--- src/rtl/pwm_pkg.sv ---
// Shared types and default sizing for the PWM capture block.
package pwm_pkg;

    typedef enum logic [1:0] {
        CAP_IDLE = 2'd0,
        CAP_HIGH = 2'd1,
        CAP_LOW  = 2'd2
    } pwm_cap_state_t;

    localparam int unsigned PWM_CAP_CNT_W   = 22;
    localparam int unsigned PWM_CAP_TIMEOUT = 4_000_000;

endpackage

--- src/rtl/pwm_edge_sync.sv ---
// Two-flop synchronizer plus a delay flop; yields the clean level and its edge strobes.
module pwm_edge_sync (
    input  logic clk,
    input  logic reset_n,
    input  logic pwm_in,
    output logic pwm_s,
    output logic rise,
    output logic fall
);

    logic sync1_q, sync1_d;
    logic sync2_q, sync2_d;
    logic dly_q,   dly_d;

    always_comb begin
        sync1_d = pwm_in;
        sync2_d = sync1_q;
        dly_d   = sync2_q;
    end

    always_ff @(posedge clk or negedge reset_n) begin
        if (!reset_n) begin
            sync1_q <= 1'b0;
            sync2_q <= 1'b0;
            dly_q   <= 1'b0;
        end else begin
            sync1_q <= sync1_d;
            sync2_q <= sync2_d;
            dly_q   <= dly_d;
        end
    end

    assign pwm_s = sync2_q;
    assign rise  = sync2_q & ~dly_q;
    assign fall  = ~sync2_q & dly_q;

endmodule

--- src/rtl/pwm_capture.sv ---
// Measures high time and period of an incoming PWM signal, with a no-edge timeout.
module pwm_capture
    import pwm_pkg::*;
#(
    parameter int unsigned CNT_W       = PWM_CAP_CNT_W,
    parameter int unsigned TIMEOUT_CYC = PWM_CAP_TIMEOUT
) (
    input  logic             clk,
    input  logic             reset_n,
    input  logic             en,
    input  logic             pwm_in,
    output logic [CNT_W-1:0] high_cnt,
    output logic [CNT_W-1:0] period_cnt,
    output logic             valid,
    output logic             timeout,
    output logic             level
);

    localparam logic [CNT_W-1:0] CNT_LIMIT = CNT_W'(TIMEOUT_CYC);
    localparam logic [CNT_W-1:0] CNT_ONE   = CNT_W'(1);

    logic pwm_s;
    logic rise;
    logic fall;

    pwm_edge_sync u_sync (
        .clk     (clk),
        .reset_n (reset_n),
        .pwm_in  (pwm_in),
        .pwm_s   (pwm_s),
        .rise    (rise),
        .fall    (fall)
    );

    pwm_cap_state_t   state_q,      state_d;
    logic [CNT_W-1:0] cnt_q,        cnt_d;
    logic [CNT_W-1:0] hi_lat_q,     hi_lat_d;
    logic [CNT_W-1:0] high_cnt_q,   high_cnt_d;
    logic [CNT_W-1:0] period_cnt_q, period_cnt_d;
    logic             valid_q,      valid_d;
    logic             timeout_q,    timeout_d;
    logic             level_q,      level_d;
    logic             at_limit;

    assign at_limit = (cnt_q == CNT_LIMIT);

    // A rise always restarts the count and beats a simultaneous timeout.
    always_comb begin
        state_d      = state_q;
        cnt_d        = cnt_q;
        hi_lat_d     = hi_lat_q;
        high_cnt_d   = high_cnt_q;
        period_cnt_d = period_cnt_q;
        valid_d      = 1'b0;
        timeout_d    = timeout_q;
        level_d      = level_q;

        if (!en) begin
            state_d = CAP_IDLE;
            cnt_d   = '0;
        end else begin
            if (rise) begin
                cnt_d = CNT_ONE;
            end else if (!at_limit) begin
                cnt_d = cnt_q + CNT_ONE;
            end

            if (rise) begin
                timeout_d = 1'b0;
                state_d   = CAP_HIGH;
                if (state_q == CAP_LOW) begin
                    high_cnt_d   = hi_lat_q;
                    period_cnt_d = cnt_q;
                    valid_d      = 1'b1;
                end
            end else if (at_limit) begin
                timeout_d = 1'b1;
                level_d   = pwm_s;
                state_d   = CAP_IDLE;
            end else if (fall && (state_q == CAP_HIGH)) begin
                hi_lat_d = cnt_q;
                state_d  = CAP_LOW;
            end
        end
    end

    always_ff @(posedge clk or negedge reset_n) begin
        if (!reset_n) begin
            state_q      <= CAP_IDLE;
            cnt_q        <= '0;
            hi_lat_q     <= '0;
            high_cnt_q   <= '0;
            period_cnt_q <= '0;
            valid_q      <= 1'b0;
            timeout_q    <= 1'b0;
            level_q      <= 1'b0;
        end else begin
            state_q      <= state_d;
            cnt_q        <= cnt_d;
            hi_lat_q     <= hi_lat_d;
            high_cnt_q   <= high_cnt_d;
            period_cnt_q <= period_cnt_d;
            valid_q      <= valid_d;
            timeout_q    <= timeout_d;
            level_q      <= level_d;
        end
    end

    assign high_cnt   = high_cnt_q;
    assign period_cnt = period_cnt_q;
    assign valid      = valid_q;
    assign timeout    = timeout_q;
    assign level      = level_q;

endmodule

--- config.mk ---
export PLATFORM = ihp-sg13g2
export DESIGN_NAME = pwm_capture
export DESIGN_NICKNAME = d
export VERILOG_FILES = /design/src/rtl/pwm_pkg.sv /design/src/rtl/pwm_edge_sync.sv /design/src/rtl/pwm_capture.sv
export SDC_FILE = /design/constraint.sdc
export NUM_CORES = 1
export LEC_CHECK = 0
export ABC_AREA = 1
export BUFFER_PORTS_ARGS = -buffer_cell sg13g2_buf_2
export CAP_MARGIN = 20
export CORE_UTILIZATION = 50
export CTS_CLUSTER_DIAMETER = 150
export DETAILED_ROUTE_END_ITERATION = 12
export PLACE_DENSITY_LB_ADDON = 0.3
export SLEW_MARGIN = 20
export SYNTH_ARGS = -nofsm -noshare
export SYNTH_HDL_FRONTEND = slang
export SYNTH_SLANG_ARGS = --single-unit
export TNS_END_PERCENT = 1
--- constraint.sdc ---
create_clock -name clk -period 1.45 [get_ports clk]
set_input_delay 0.29 -clock clk [delete_from_list [all_inputs] [get_ports clk]]
set_output_delay 0.29 -clock clk [all_outputs]
set_load 0.02 [all_outputs]
After elaboration in Yosys (flattened, before gate mapping) --
Cells that the tools add are included.
Word-level totals: register bits 96, bits of input ports 4, output and inout bits 47, logic and storage cells 41
Cells by class: add/sub/neg operators 1, equality and inequality tests 5, muxes and demuxes 12, bitwise gates (word level) 6, reductions and logical operators 6
Operators with widths (count):
- $mux 22 | 3
- $add 22x1->22 const B | 1
- $eq 22x22->1 const B | 1
- $mux 2 | 4
- $reduce_and 3->1 | 2
- $mux 1 | 5
- $ne 4x1->1 const B | 1
- $not 1->1 | 4
- $reduce_and 4->1 | 1
- $ne 3x3->1 const B | 1
- $and 1x1->1 | 2
- $eq 2x1->1 const B | 1
- $eq 2x2->1 const B | 1
- $reduce_and 2->1 | 1
- $reduce_bool 2->1 | 1
- $logic_and 1x1->1 | 1

Depth between registers and ports, before layout --
Gate-level depths: netlist of run 1.
depth after elaboration 7, gate-level depth with buffers 12, mapped depth without buffers 12

By module --
Synthesis of run 1 repeated with hierarchy kept, for this count alone.
Unflattened totals: cells, all modules 381, area total of the unflattened synthesis 7241.3 um^2
Modules (own cells, without submodules):
- pwm_capture | instances 1, cells each 374, area each 7058.0 um^2, seq. area each 4556.0 um^2
- pwm_edge_sync | instances 1, cells each 7, area each 183.3 um^2, seq. area each 147.0 um^2

Worst setup path after synthesis of run 1 --
Ideal clock, no wire load.
path type reg2reg, start reg cnt_q[0], end reg cnt_q[21], setup time 119 ps, data arrival time 1499 ps, data required time 1331 ps, slack -168 ps, cell stages (with the launch flop) 12, buffers on the path 0, period minus slack after synthesis 1618 ps, cells stage by stage dfrbpq_1 -> nand2_2 -> nor3_2 -> nand4_1 -> nor3_2 -> nand4_1 -> nor3_2 -> nand4_1 -> nor3_2 -> nand2_2 -> nand2_2 -> nor2b_2
On the way: longest elaborated chain between the ends 4, elaborated cells between the ends (all ways) 6, those cells by class add/sub (1); eq/ne (2); mux (3)
RTL lines:
- from (decl) | RTL line pwm_capture.sv:36 | logic [CNT_W-1:0] cnt_q, cnt_d;
- from (signal assigned) | RTL line pwm_capture.sv:99 | cnt_q <= cnt_d;
- $add 22x1->22 | RTL line pwm_capture.sv:65 | cnt_d = cnt_q + CNT_ONE;
- $mux 22 | RTL line pwm_capture.sv:64 | end else if (!at_limit) begin
- $mux 22 | RTL line pwm_capture.sv:62 | if (rise) begin
- $mux 22 | RTL line pwm_capture.sv:58 | if (!en) begin
Parallel ways exist; a longest one is shown, timed or not. The select of a mux whose other input is x is not followed. A chain may end at the register's enable or synchronous reset.

Worst setup path after layout of run 1 --
Same ends and word-level chain as after synthesis.

==> results of run 1 <==
-- power by group through the flow --
stage | sequential [W] | combinational, W | clock (W)
detailed placement | 0.00381 | 0.000320 | 0
global placement | 0.00380 | 0.000316 | 0
floorplan | 0.00386 | 0.0000844 | 0
finish | 0.00377 | 0.000315 | 0.00143
global route | 0.00378 | 0.000349 | 0.00154
CTS | 0.00377 | 0.000322 | 0.00146
-- flip-flops by register name (all words and copies together) (netlist names) --
name and flops:
state_q 2, cnt_q 22, u_sync.dly_q 1, high_cnt 22, hi_lat_q 22, u_sync.sync1_q 1, timeout 1, period_cnt 22
valid 1, level 1, u_sync.pwm_s 1
-- timing repair --
action	4_1_cts	5_1_grt
gates resized for setup	0	6
setup buffers	0	1
pin swaps	0	1
endpoints found under the setup margin	5	63
hold buffers	0	0
endpoints found under the hold margin	0	0
-- through the flow --
stage               total power, W  instances  hold slack, ns  worst slack, ns
global route              0.005668        470         0.01215          -0.2638
floorplan                 0.003946        347          0.1836          -0.1681
finish                    0.005516        470         0.04132          -0.1349
CTS                       0.005549        469         0.03266          -0.1161
global placement          0.004118        452          0.1895         -0.05229
detailed placement        0.004126        452          0.1885          -0.1100
-- kinds of logic after synthesis --
kind of cell	after synthesis	synth area share (%)
AO/OA/AOI/OAI	51	6.682
XOR/XNOR	1	0.2096
buffers and inverters	52	4.481
flip-flops	96	67.92
multiplexers	22	5.765
AND/OR/NAND/NOR	125	14.94
-- area by class of cell --
cell class,instances,area share (%)
Sequential cell,96,56.98
Multi-Input combinational cell,199,23.27
Timing Repair Buffer,119,12.39
Clock buffer,17,4.746
Inverter,39,2.615
-- worst paths after layout --
kind / start / endpoint / slack [ns] / depth (start not counted)
setup / recovery: cnt_q[0] / cnt_q[21] / -0.13 / 11
hold / removal: pwm_in / u_sync.sync1_q / 0.04 / 1
setup reg to reg: cnt_q[0] / cnt_q[21] / -0.13 / 11
hold reg to reg: u_sync.sync1_q / u_sync.pwm_s / 0.20 / 0
max in group asynchronous: reset_n / period_cnt[1] / 0.77 / 3
min in group asynchronous: reset_n / valid / 0.21 / 1
-- Yosys cell counts (3+ instances only) --
cell	instances	area, um2
buf_1	13	94.35
a21oi_1	26	235.9
nor2_1	54	391.9
nor3_2	4	65.32
dfrbpq_1	96	4703
o21ai_1	25	226.8
mux2_1	22	399.2
nand2_1	31	225.0
nand2_2	3	32.66
nor3_1	19	172.4
inv_1	37	201.4
nand4_1	7	76.20
-- worst max-delay path, delay by kind of cell (launching register included) --
kind	cells	cell delay, ns
and+or+nand+nor	11	1.27
DFF	1	0.19
-- per-layer routing --
metal,routed length (um),share of wire (%)
Metal2,6111,56
Metal5,0,0
Metal3,4751,44
Metal4,40,0.37
==> flow_summary_export.csv, run 1 <==
group,metric,value,unit
outcome,status,"finished with violations",
outcome,violations,"fanout limit, setup timing",
floorplan,ios,51,
global_routing,globalRoutemetal3Util,10.82,%
critical_path,cp_slowest_cell,"dfrbpq_1",
routing,firstDrtPassIters,4,
sta,drv_fanout,1,
power_and_ir_drop,power_frac_clock,26.0,%
clocking,cts_buffers,17,
floorplan,die_w,152.7,um
global_routing,grtUsagemetal2,16.29,%
placement,port_buffers,50,
power_and_ir_drop,p_sw_share,15.27,%
critical_path,worstPathCellList,"nand2_2, nor3_2, nand4_1, nor3_2, nand4_1, nor3_2, nand4_1, nor3_2, nand2_2, nand2_2, nor2b_2",
hold_path,hp-class,"in -> reg",
global_routing,grtUsageTotal,6.617,%
global_routing,grt_max_degree,17,
routing,routedWlPerCell,23.20,um
critical_path,crit_top_cell,"nor3_2",
power_and_ir_drop,p_int,0.004673,W
job,maxCapViolCount,0,
cells_and_area,stdcell_area,8257,um2
global_routing,grtUsagemetal4,0,%
routing,via_per_inst,5.685,
logic_synthesis,ys_types,19,
sta,fmax,0.6309,GHz
clocking,cts_root_buf,"buf_4",
cells_and_area,drive_gt1_share,19.79,%
cells_and_area,final_cell_mix,"95 x dfrbpq_1, 58 x buf_2, 56 x buf_1, 53 x nor2_1, 37 x inv_1",
cells_and_area,final_common_cell,"dfrbpq_1",
placement,placed_cell_area,7836,um2
sta,drv_slew,0,
power_and_ir_drop,peakVddDrop,14.05,mV
sta,timing.final.crit_share,109.3,%
global_routing,grt_pass1_vias,2885,
sta,fin_ws,-0.1349,ns
critical_path,endpoint_kind,"flop",
floorplan,nWellTaps,0,
floorplan,rows,30,
critical_path,cp-start-kind,"flop",
global_routing,grt_pass1_wl,17.43,mm
logic_synthesis,synthesis.area,6924,um2
critical_path,critPathRequiredTime,1.67,ns
sta,setup_viol,5,
logic_synthesis,ys_dominant_reg_cell,"dfrbpq_1",
floorplan,die_area,23310,um2
critical_path,critical_path.max_stage_delay,0.19,ns
logic_synthesis,ys_ff_latch,96,
placement,dp_hpwl,8.422,mm
power_and_ir_drop,seqPwrFrac,68.3,%
cells_and_area,fin_nets,476,
clocking,htree_levels,4,
clocking,clock_sinks,96,
cells_and_area,area.growth.synth_to_final,19.26,%
cells_and_area,multiInputGateArea,1921,um2
placement,place_congestion,0.4706,
global_routing,top_usage_layer,"Metal2",
clocking,clk_latency,0.34,ns
critical_path,crit_type,"reg -> reg",
logic_synthesis,synth-seq-area-share,67.92,%
routing,ant_nets,0,
cells_and_area,n_fill_cell,656,
power_and_ir_drop,p_comb_share,5.7,%
floorplan,start_util,52.13,%
sta,fin_skew,0.004032,ns
floorplan,core,13280,um2
logic_synthesis,syn_avg_cell_area,19.95,um2
global_routing,grt_overflow,0,
sta,slew_headroom,90.82,%
global_routing,antenna_found_initial,0,
sta,fin_setup_tns,-0.3924,ns
clocking,path_clk_slew,0.04,ns
cells_and_area,post-route-util,62.17,%
clocking,tritoncts,"done",
power_and_ir_drop,p_leak,361.0,nW
cells_and_area,seq_area,4705,um2
sta,hold_violations,0,
cells_and_area,diodes,0,
routing,via_count,2672,
routing,drt_iter0_drc,118,
sta,period_needed,1.585,ns
clocking,cts.path.max_buffers,2,
routing,wl,10.90,mm
floorplan,die_y,152.7,um
power_and_ir_drop,power_density,668.0,nW/um2
logic_synthesis,syn-instance-count,347,
critical_path,crit_fanout,4,
routing,drc,0,
sta,tightest_slew,0.2302,ns
logic_synthesis,synth.net_count,351,
critical_path,crit_arrival,1.81,ns
power_and_ir_drop,p_switching,0.0008423,W
logic_synthesis,ys_warn_count,1,
sta,rsz0062_at_grt,"true",
Note: power is estimated with default switching activity, not from simulation.
==> run 2: changes to the inputs <==
PLACE_DENSITY = 0.76   (was not set)
PLACE_DENSITY_LB_ADDON = not set   (was 0.3)
==> run 2 against run 1 <==
  * The run still ends with fanout limit, setup timing unresolved
  * Sequential cell count did not move
  * Clock skew is 0.00056 ns lower
  * Highest routed layer unchanged
  * Largest power group unchanged
  * Wire length up 1.5%
  * Critical path depth up 1
==> flow_summary_export.csv, run 2 (same netlist as run 1, synthesis figures left out) <==
group,metric,value,unit
outcome,status,"finished with violations",
outcome,violations,"fanout limit, setup timing",
floorplan,die_w,152.7,um
global_routing,grt_max_degree,17,
routing,via_count,2688,
critical_path,crit_arrival,1.84,ns
sta,fmax,0.6167,GHz
clocking,postCtsHoldBufs,0,
clocking,cts_root_buf,"buf_4",
floorplan,rows,30,
placement,place_inst,449,
clocking,htree_levels,4,
power_and_ir_drop,power_frac_clock,25.8,%
sta,fin_ws,-0.1716,ns
clocking,cts_buffers,17,
floorplan,core,13280,um2
power_and_ir_drop,p_int,0.004678,W
critical_path,endpoint_kind,"flop",
floorplan,start_util,52.13,%
placement,dp_hpwl,8.505,mm
sta,timing.final.crit_share,111.8,%
sta,setup_viol,6,
critical_path,cp-startpoint,"cnt_q[0]",
cells_and_area,fin_nets,474,
sta,drv_fanout,1,
clocking,clk_latency,0.33,ns
cells_and_area,final_common_cell,"dfrbpq_1",
global_routing,grt_pass1_vias,2892,
critical_path,critical_path.max_stage_delay,0.19,ns
global_routing,antenna_found_initial,0,
critical_path,critPathRequiredTime,1.66,ns
placement,place_congestion,0.4760,
global_routing,grt_pass1_wl,18.19,mm
power_and_ir_drop,power_density,668.1,nW/um2
clocking,clock_sinks,96,
routing,wl,11.07,mm
placement,placed_cell_area,7813,um2
power_and_ir_drop,peakVddDrop,4.770,mV
sta,slew_headroom,91.07,%
critical_path,path_delay_family,"simple AND/OR/NAND/NOR gates",
critical_path,crit_fanout,4,
routing,routedWlPerCell,23.65,um
floorplan,ios,51,
hold_path,hp-class,"in -> reg",
cells_and_area,diodes,0,
critical_path,cp-start-kind,"flop",
power_and_ir_drop,p_comb_share,5.9,%
critical_path,worstPathCellList,"nand2_2, nor3_2, nand4_1, nor3_2, nand4_1, nor3_2, nand4_1, buf_2, nor3_2, buf_1, o21ai_1, nor2b_1",
sta,hold_violations,0,
routing,via_per_inst,5.744,
sta,tightest_slew,0.2239,ns
critical_path,cp_slowest_cell,"dfrbpq_1",
sta,holdWs,0.04232,ns
routing,firstDrtPassIters,4,
critical_path,rrSetupSlack,-0.17,ns
floorplan,die_y,152.7,um
placement,port_buffers,50,
cells_and_area,drive_gt1_share,21.58,%
sta,drv_slew,0,
cells_and_area,area.growth.synth_to_final,19.37,%
critical_path,crit_cells,12,
routing,ant_nets,0,
sta,fin_skew,0.003469,ns
routing,drc,0,
clocking,cts.path.max_buffers,2,
power_and_ir_drop,p_switching,0.0008425,W
routing,drt_iter0_drc,149,
critical_path,regToRegStartpoint,"cnt_q[0]",
critical_path,crit_type,"reg -> reg",
power_and_ir_drop,seqPwrFrac,68.3,%
floorplan,nWellTaps,0,
critical_path,crit_end,"cnt_q[20]",
clocking,path_clk_slew,0.03,ns
global_routing,grtUsageTotal,6.842,%
job,maxCapViolCount,0,
critical_path,crit_top_cell,"nor3_2",
sta,rsz0062_at_grt,"true",
cells_and_area,instances_no_fill,468,
power_and_ir_drop,p_leak,362.8,nW
power_and_ir_drop,p_sw_share,15.26,%
cells_and_area,stdcell_area,8265,um2
sta,period_needed,1.622,ns
cells_and_area,final_cell_mix,"94 x dfrbpq_1, 61 x buf_2, 53 x nor2_1, 50 x buf_1, 36 x inv_1",
critical_path,reg2reg_to,"cnt_q[20]",
critical_path,cp_num_buf_inv,2,
floorplan,die_area,23310,um2
critical_path,reg2reg_depth,12,
clocking,tritoncts,"done",
global_routing,grt_overflow,0,
==> run 2: changes by cell type in the layout (fill, tap and decap cells not counted), sizes merged <==
cell / previous run / this run
buf: 136 / 134
==> run 2: how the worst min path moves through the flow <==
stage	startpoint	end	depth (start not counted)
after floorplan	u_sync.sync1_q	u_sync.pwm_s	0
after global placement	u_sync.sync1_q	u_sync.pwm_s	0
after detailed placement	u_sync.sync1_q	u_sync.pwm_s	0
after CTS	pwm_in	u_sync.sync1_q	1
after global routing	pwm_in	u_sync.sync1_q	1
final	pwm_in	u_sync.sync1_q	1
==> run 2: layout make-up <==
class,count,area (um2)
inverters,39,217.7
clock buffers,17,391.9
repair buffers,117,1012
multi-input cells,199,1936
fillers,655,5017
flip-flops and latches,96,4707
==> run 2: worst reg2reg max path, stage by stage, from the launching register on <==
cell and delay [ns]:
dfrbpq_1 0.19, nand2_2 0.08, nor3_2 0.10, nand4_1 0.15, nor3_2 0.11, nand4_1 0.16
nor3_2 0.11, nand4_1 0.12, buf_2 0.12, nor3_2 0.15, buf_1 0.11, o21ai_1 0.06
nor2b_1 0.05
==> run 2: layer usage <==
layer / up-vias / wire length [um] / track usage [%] / part of all wire (%)
Metal1: 1468 / - / - / -
Metal2: 1196 / 6235 / 17.60 / 56
Metal3: 24 / 4773 / 10.62 / 43
Metal4: 0 / 62 / 0 / 0.56
Metal5: - / 0 / 0 / 0
==> run 2: power groups by stage <==
stage / Sequential, W / Combinational (W) / Clock [W]
2_1_floorplan: 0.00386 / 0.0000844 / 0
4_1_cts: 0.00377 / 0.000329 / 0.00146
5_1_grt: 0.00378 / 0.000359 / 0.00157
3_5_place_dp: 0.00380 / 0.000327 / 0
3_3_place_gp: 0.00380 / 0.000319 / 0
6_report: 0.00377 / 0.000326 / 0.00143
==> run 2: metrics by stage <==
step | setup slack (ns) | power (W) | utilization (%) | setup TNS [ns]
CTS | -0.1228 | 0.005553 | 61.90 | -0.4014
detailed placement | -0.1243 | 0.004131 | 58.83 | -0.4487
global route | -0.3452 | 0.005705 | 62.23 | -1.884
finish | -0.1716 | 0.005521 | 62.23 | -0.6072
floorplan | -0.1681 | 0.003946 | - | -0.5904
global placement | -0.07385 | 0.004121 | 58.83 | -0.1561
==> run 2: timing repair <==
item / CTS / global route
setup buffers: 2 / 0
gates resized for setup: 0 / 10
endpoints found under the setup margin: 5 / 66
pin swaps: 1 / 1
==> run 3: changes to the inputs <==
CORE_MARGIN = 20   (was not set)
TNS_END_PERCENT = 30   (was 1)
==> run 3 against run 2 <==
  * The run still ends with fanout limit, setup timing unresolved
  * Global-route usage is 0.29 points lower
  * Utilization increased by 2.1 points
  * Sequential share of layout area down 1.9 points
  * Clock skew is 0.0012 ns higher
  * Combinational power up 9.2%
  * Maximum frequency increased by 0.69%
  * Largest cell class unchanged
  * Highest routed layer unchanged
==> flow_summary_export.csv, run 3 (same netlist as run 1, synthesis figures left out) <==
group,metric,value,unit
outcome,status,"finished with violations",
outcome,violations,"fanout limit, setup timing",
sta,tightest_slew,0.2356,ns
critical_path,crit_arrival,1.83,ns
cells_and_area,post-route-util,64.36,%
critical_path,critPathRequiredTime,1.67,ns
cells_and_area,fin_nets,491,
critical_path,cp-startpoint,"cnt_q[0]",
sta,period_needed,1.611,ns
placement,placed_cell_area,7900,um2
global_routing,antenna_found_initial,0,
sta,timing.final.crit_share,111.1,%
global_routing,grt_pass1_vias,2902,
sta,drv_fanout,1,
critical_path,crit_fanout,4,
critical_path,reg2reg_depth,12,
floorplan,start_util,52.13,%
routing,drc,0,
placement,port_buffers,50,
routing,wl,11.55,mm
sta,fmax,0.6209,GHz
sta,drv_slew,0,
placement,place_inst,454,
critical_path,endpoint_kind,"flop",
routing,ant_nets,0,
global_routing,grtUsageTotal,6.551,%
global_routing,grt_pass1_wl,18.07,mm
clocking,tritoncts,"done",
critical_path,regToRegStartpoint,"cnt_q[0]",
routing,drt_iter0_drc,126,
sta,fin_ws,-0.1605,ns
floorplan,rows,30,
routing,via_count,2780,
power_and_ir_drop,power_density,650.4,nW/um2
global_routing,grt_overflow,0,
routing,via_per_inst,5.732,
critical_path,cp-start-kind,"flop",
sta,hold_violations,0,
floorplan,die_y,157.7,um
floorplan,die_area,24860,um2
cells_and_area,drive_gt1_share,24.74,%
clocking,clk_latency,0.34,ns
critical_path,reg2reg_to,"cnt_q[21]",
sta,rsz0062_at_grt,"true",
power_and_ir_drop,peakVddDrop,7.803,mV
sta,fin_skew,0.004684,ns
critical_path,crit_end,"cnt_q[21]",
routing,routedWlPerCell,23.82,um
clocking,clock_sinks,96,
floorplan,core,13280,um2
clocking,path_clk_slew,0.03,ns
clocking,postCtsHoldBufs,0,
cells_and_area,diodes,0,
cells_and_area,stdcell_area,8548,um2
cells_and_area,final_cell_mix,"93 x dfrbpq_1, 62 x buf_2, 60 x buf_1, 51 x nor2_1, 34 x inv_1",
sta,slew_headroom,90.60,%
clocking,htree_levels,4,
floorplan,ios,51,
cells_and_area,area.growth.synth_to_final,23.45,%
clocking,cts.path.max_buffers,2,
routing,firstDrtPassIters,4,
hold_path,hp-class,"in -> reg",
cells_and_area,final_common_cell,"dfrbpq_1",
critical_path,crit_type,"reg -> reg",
power_and_ir_drop,p_leak,351.8,nW
sta,setup_viol,28,
global_routing,grt_max_degree,17,
floorplan,nWellTaps,0,
cells_and_area,instances_no_fill,485,
clocking,cts_root_buf,"buf_4",
clocking,cts_buffers,17,
placement,place_congestion,0.4729,
floorplan,die_w,157.7,um
placement,dp_hpwl,8.722,mm
job,maxCapViolCount,0,
critical_path,rrSetupSlack,-0.16,ns
run 3: changes by cell type in the layout (fill, tap and decap cells not counted), moves of 2 or more:
cell / before / now
nand2_2: 4 / 11
inv_2: 3 / 5
inv_1: 36 / 34
nor2_1: 53 / 51
nand2_1: 30 / 23
buf_4: 6 / 3
nor2_2: 1 / 3
buf_8: 17 / 26
buf_1: 50 / 60
run 3: worst max-delay path, stage by stage (launching register included):
cell and delay (ns):
dfrbpq_2 0.19, nand2_2 0.06, nor3_2 0.09, nand4_1 0.16, nor3_2 0.14, nand4_1 0.16
nor3_2 0.10, nand4_1 0.12, buf_2 0.12, nor3_2 0.14, nand2_2 0.08, nand2_2 0.03
nor2b_2 0.09
run 3: layout make-up:
class / instances / area (um2)
Fill cell: 646 / 4734
Sequential cell: 96 / 4708
Multi-Input combinational cell: 199 / 1963
Timing Repair Buffer: 134 / 1263
Clock buffer: 17 / 391.9
Inverter: 39 / 221.4
run 3: metal layers:
layer / GRT usage [%] / vias up / routed length, um
Metal1: - / 1503 / -
Metal2: 16.84 / 1248 / 6533
Metal3: 10.13 / 29 / 4902
Metal4: 0 / 0 / 116
Metal5: 0 / - / 0
run 3: per-stage QoR:
step	power, W	worst slack [ns]	hold slack (ns)	setup TNS (ns)
6_report	0.005560	-0.1605	0.04323	-1.385
5_1_grt	0.005718	-0.2936	0.01543	-5.356
4_1_cts	0.005566	-0.1520	0.03247	-0.8518
3_5_place_dp	0.004140	-0.1819	0.1882	-0.7896
3_3_place_gp	0.004127	-0.06218	0.1904	-0.1014
2_1_floorplan	0.003946	-0.1681	0.1836	-0.5904
run 3: how the worst min path moves through the flow:
| stage | from | end | slack (ns) | depth (start not counted) |
|---|---|---|---|---|
| finish | pwm_in | u_sync.sync1_q | 0.04 | 1 |
| global route | pwm_in | u_sync.sync1_q | 0.02 | 1 |
| CTS | pwm_in | u_sync.sync1_q | 0.03 | 1 |
| detailed placement | u_sync.sync1_q | u_sync.pwm_s | 0.19 | 0 |
| global placement | u_sync.sync1_q | u_sync.pwm_s | 0.19 | 0 |
| floorplan | u_sync.sync1_q | u_sync.pwm_s | 0.18 | 0 |
run 3: where the power goes:
group / switching [W] / internal (W) / total (W)
Sequential: 0.0000443 / 0.00373 / 0.00377
Combinational: 0.000213 / 0.000144 / 0.000356
Clock: 0.000601 / 0.000832 / 0.00143
Total: 0.000858 / 0.00470 / 0.00556
run 3: what timing repair did:
action / 4_1_cts / 5_1_grt
gates resized for setup: 9 / 29
hold endpoints to repair: 0 / 0
setup buffers: 16 / 8
setup endpoints to repair: 15 / 45
pin swaps: 4 / 8
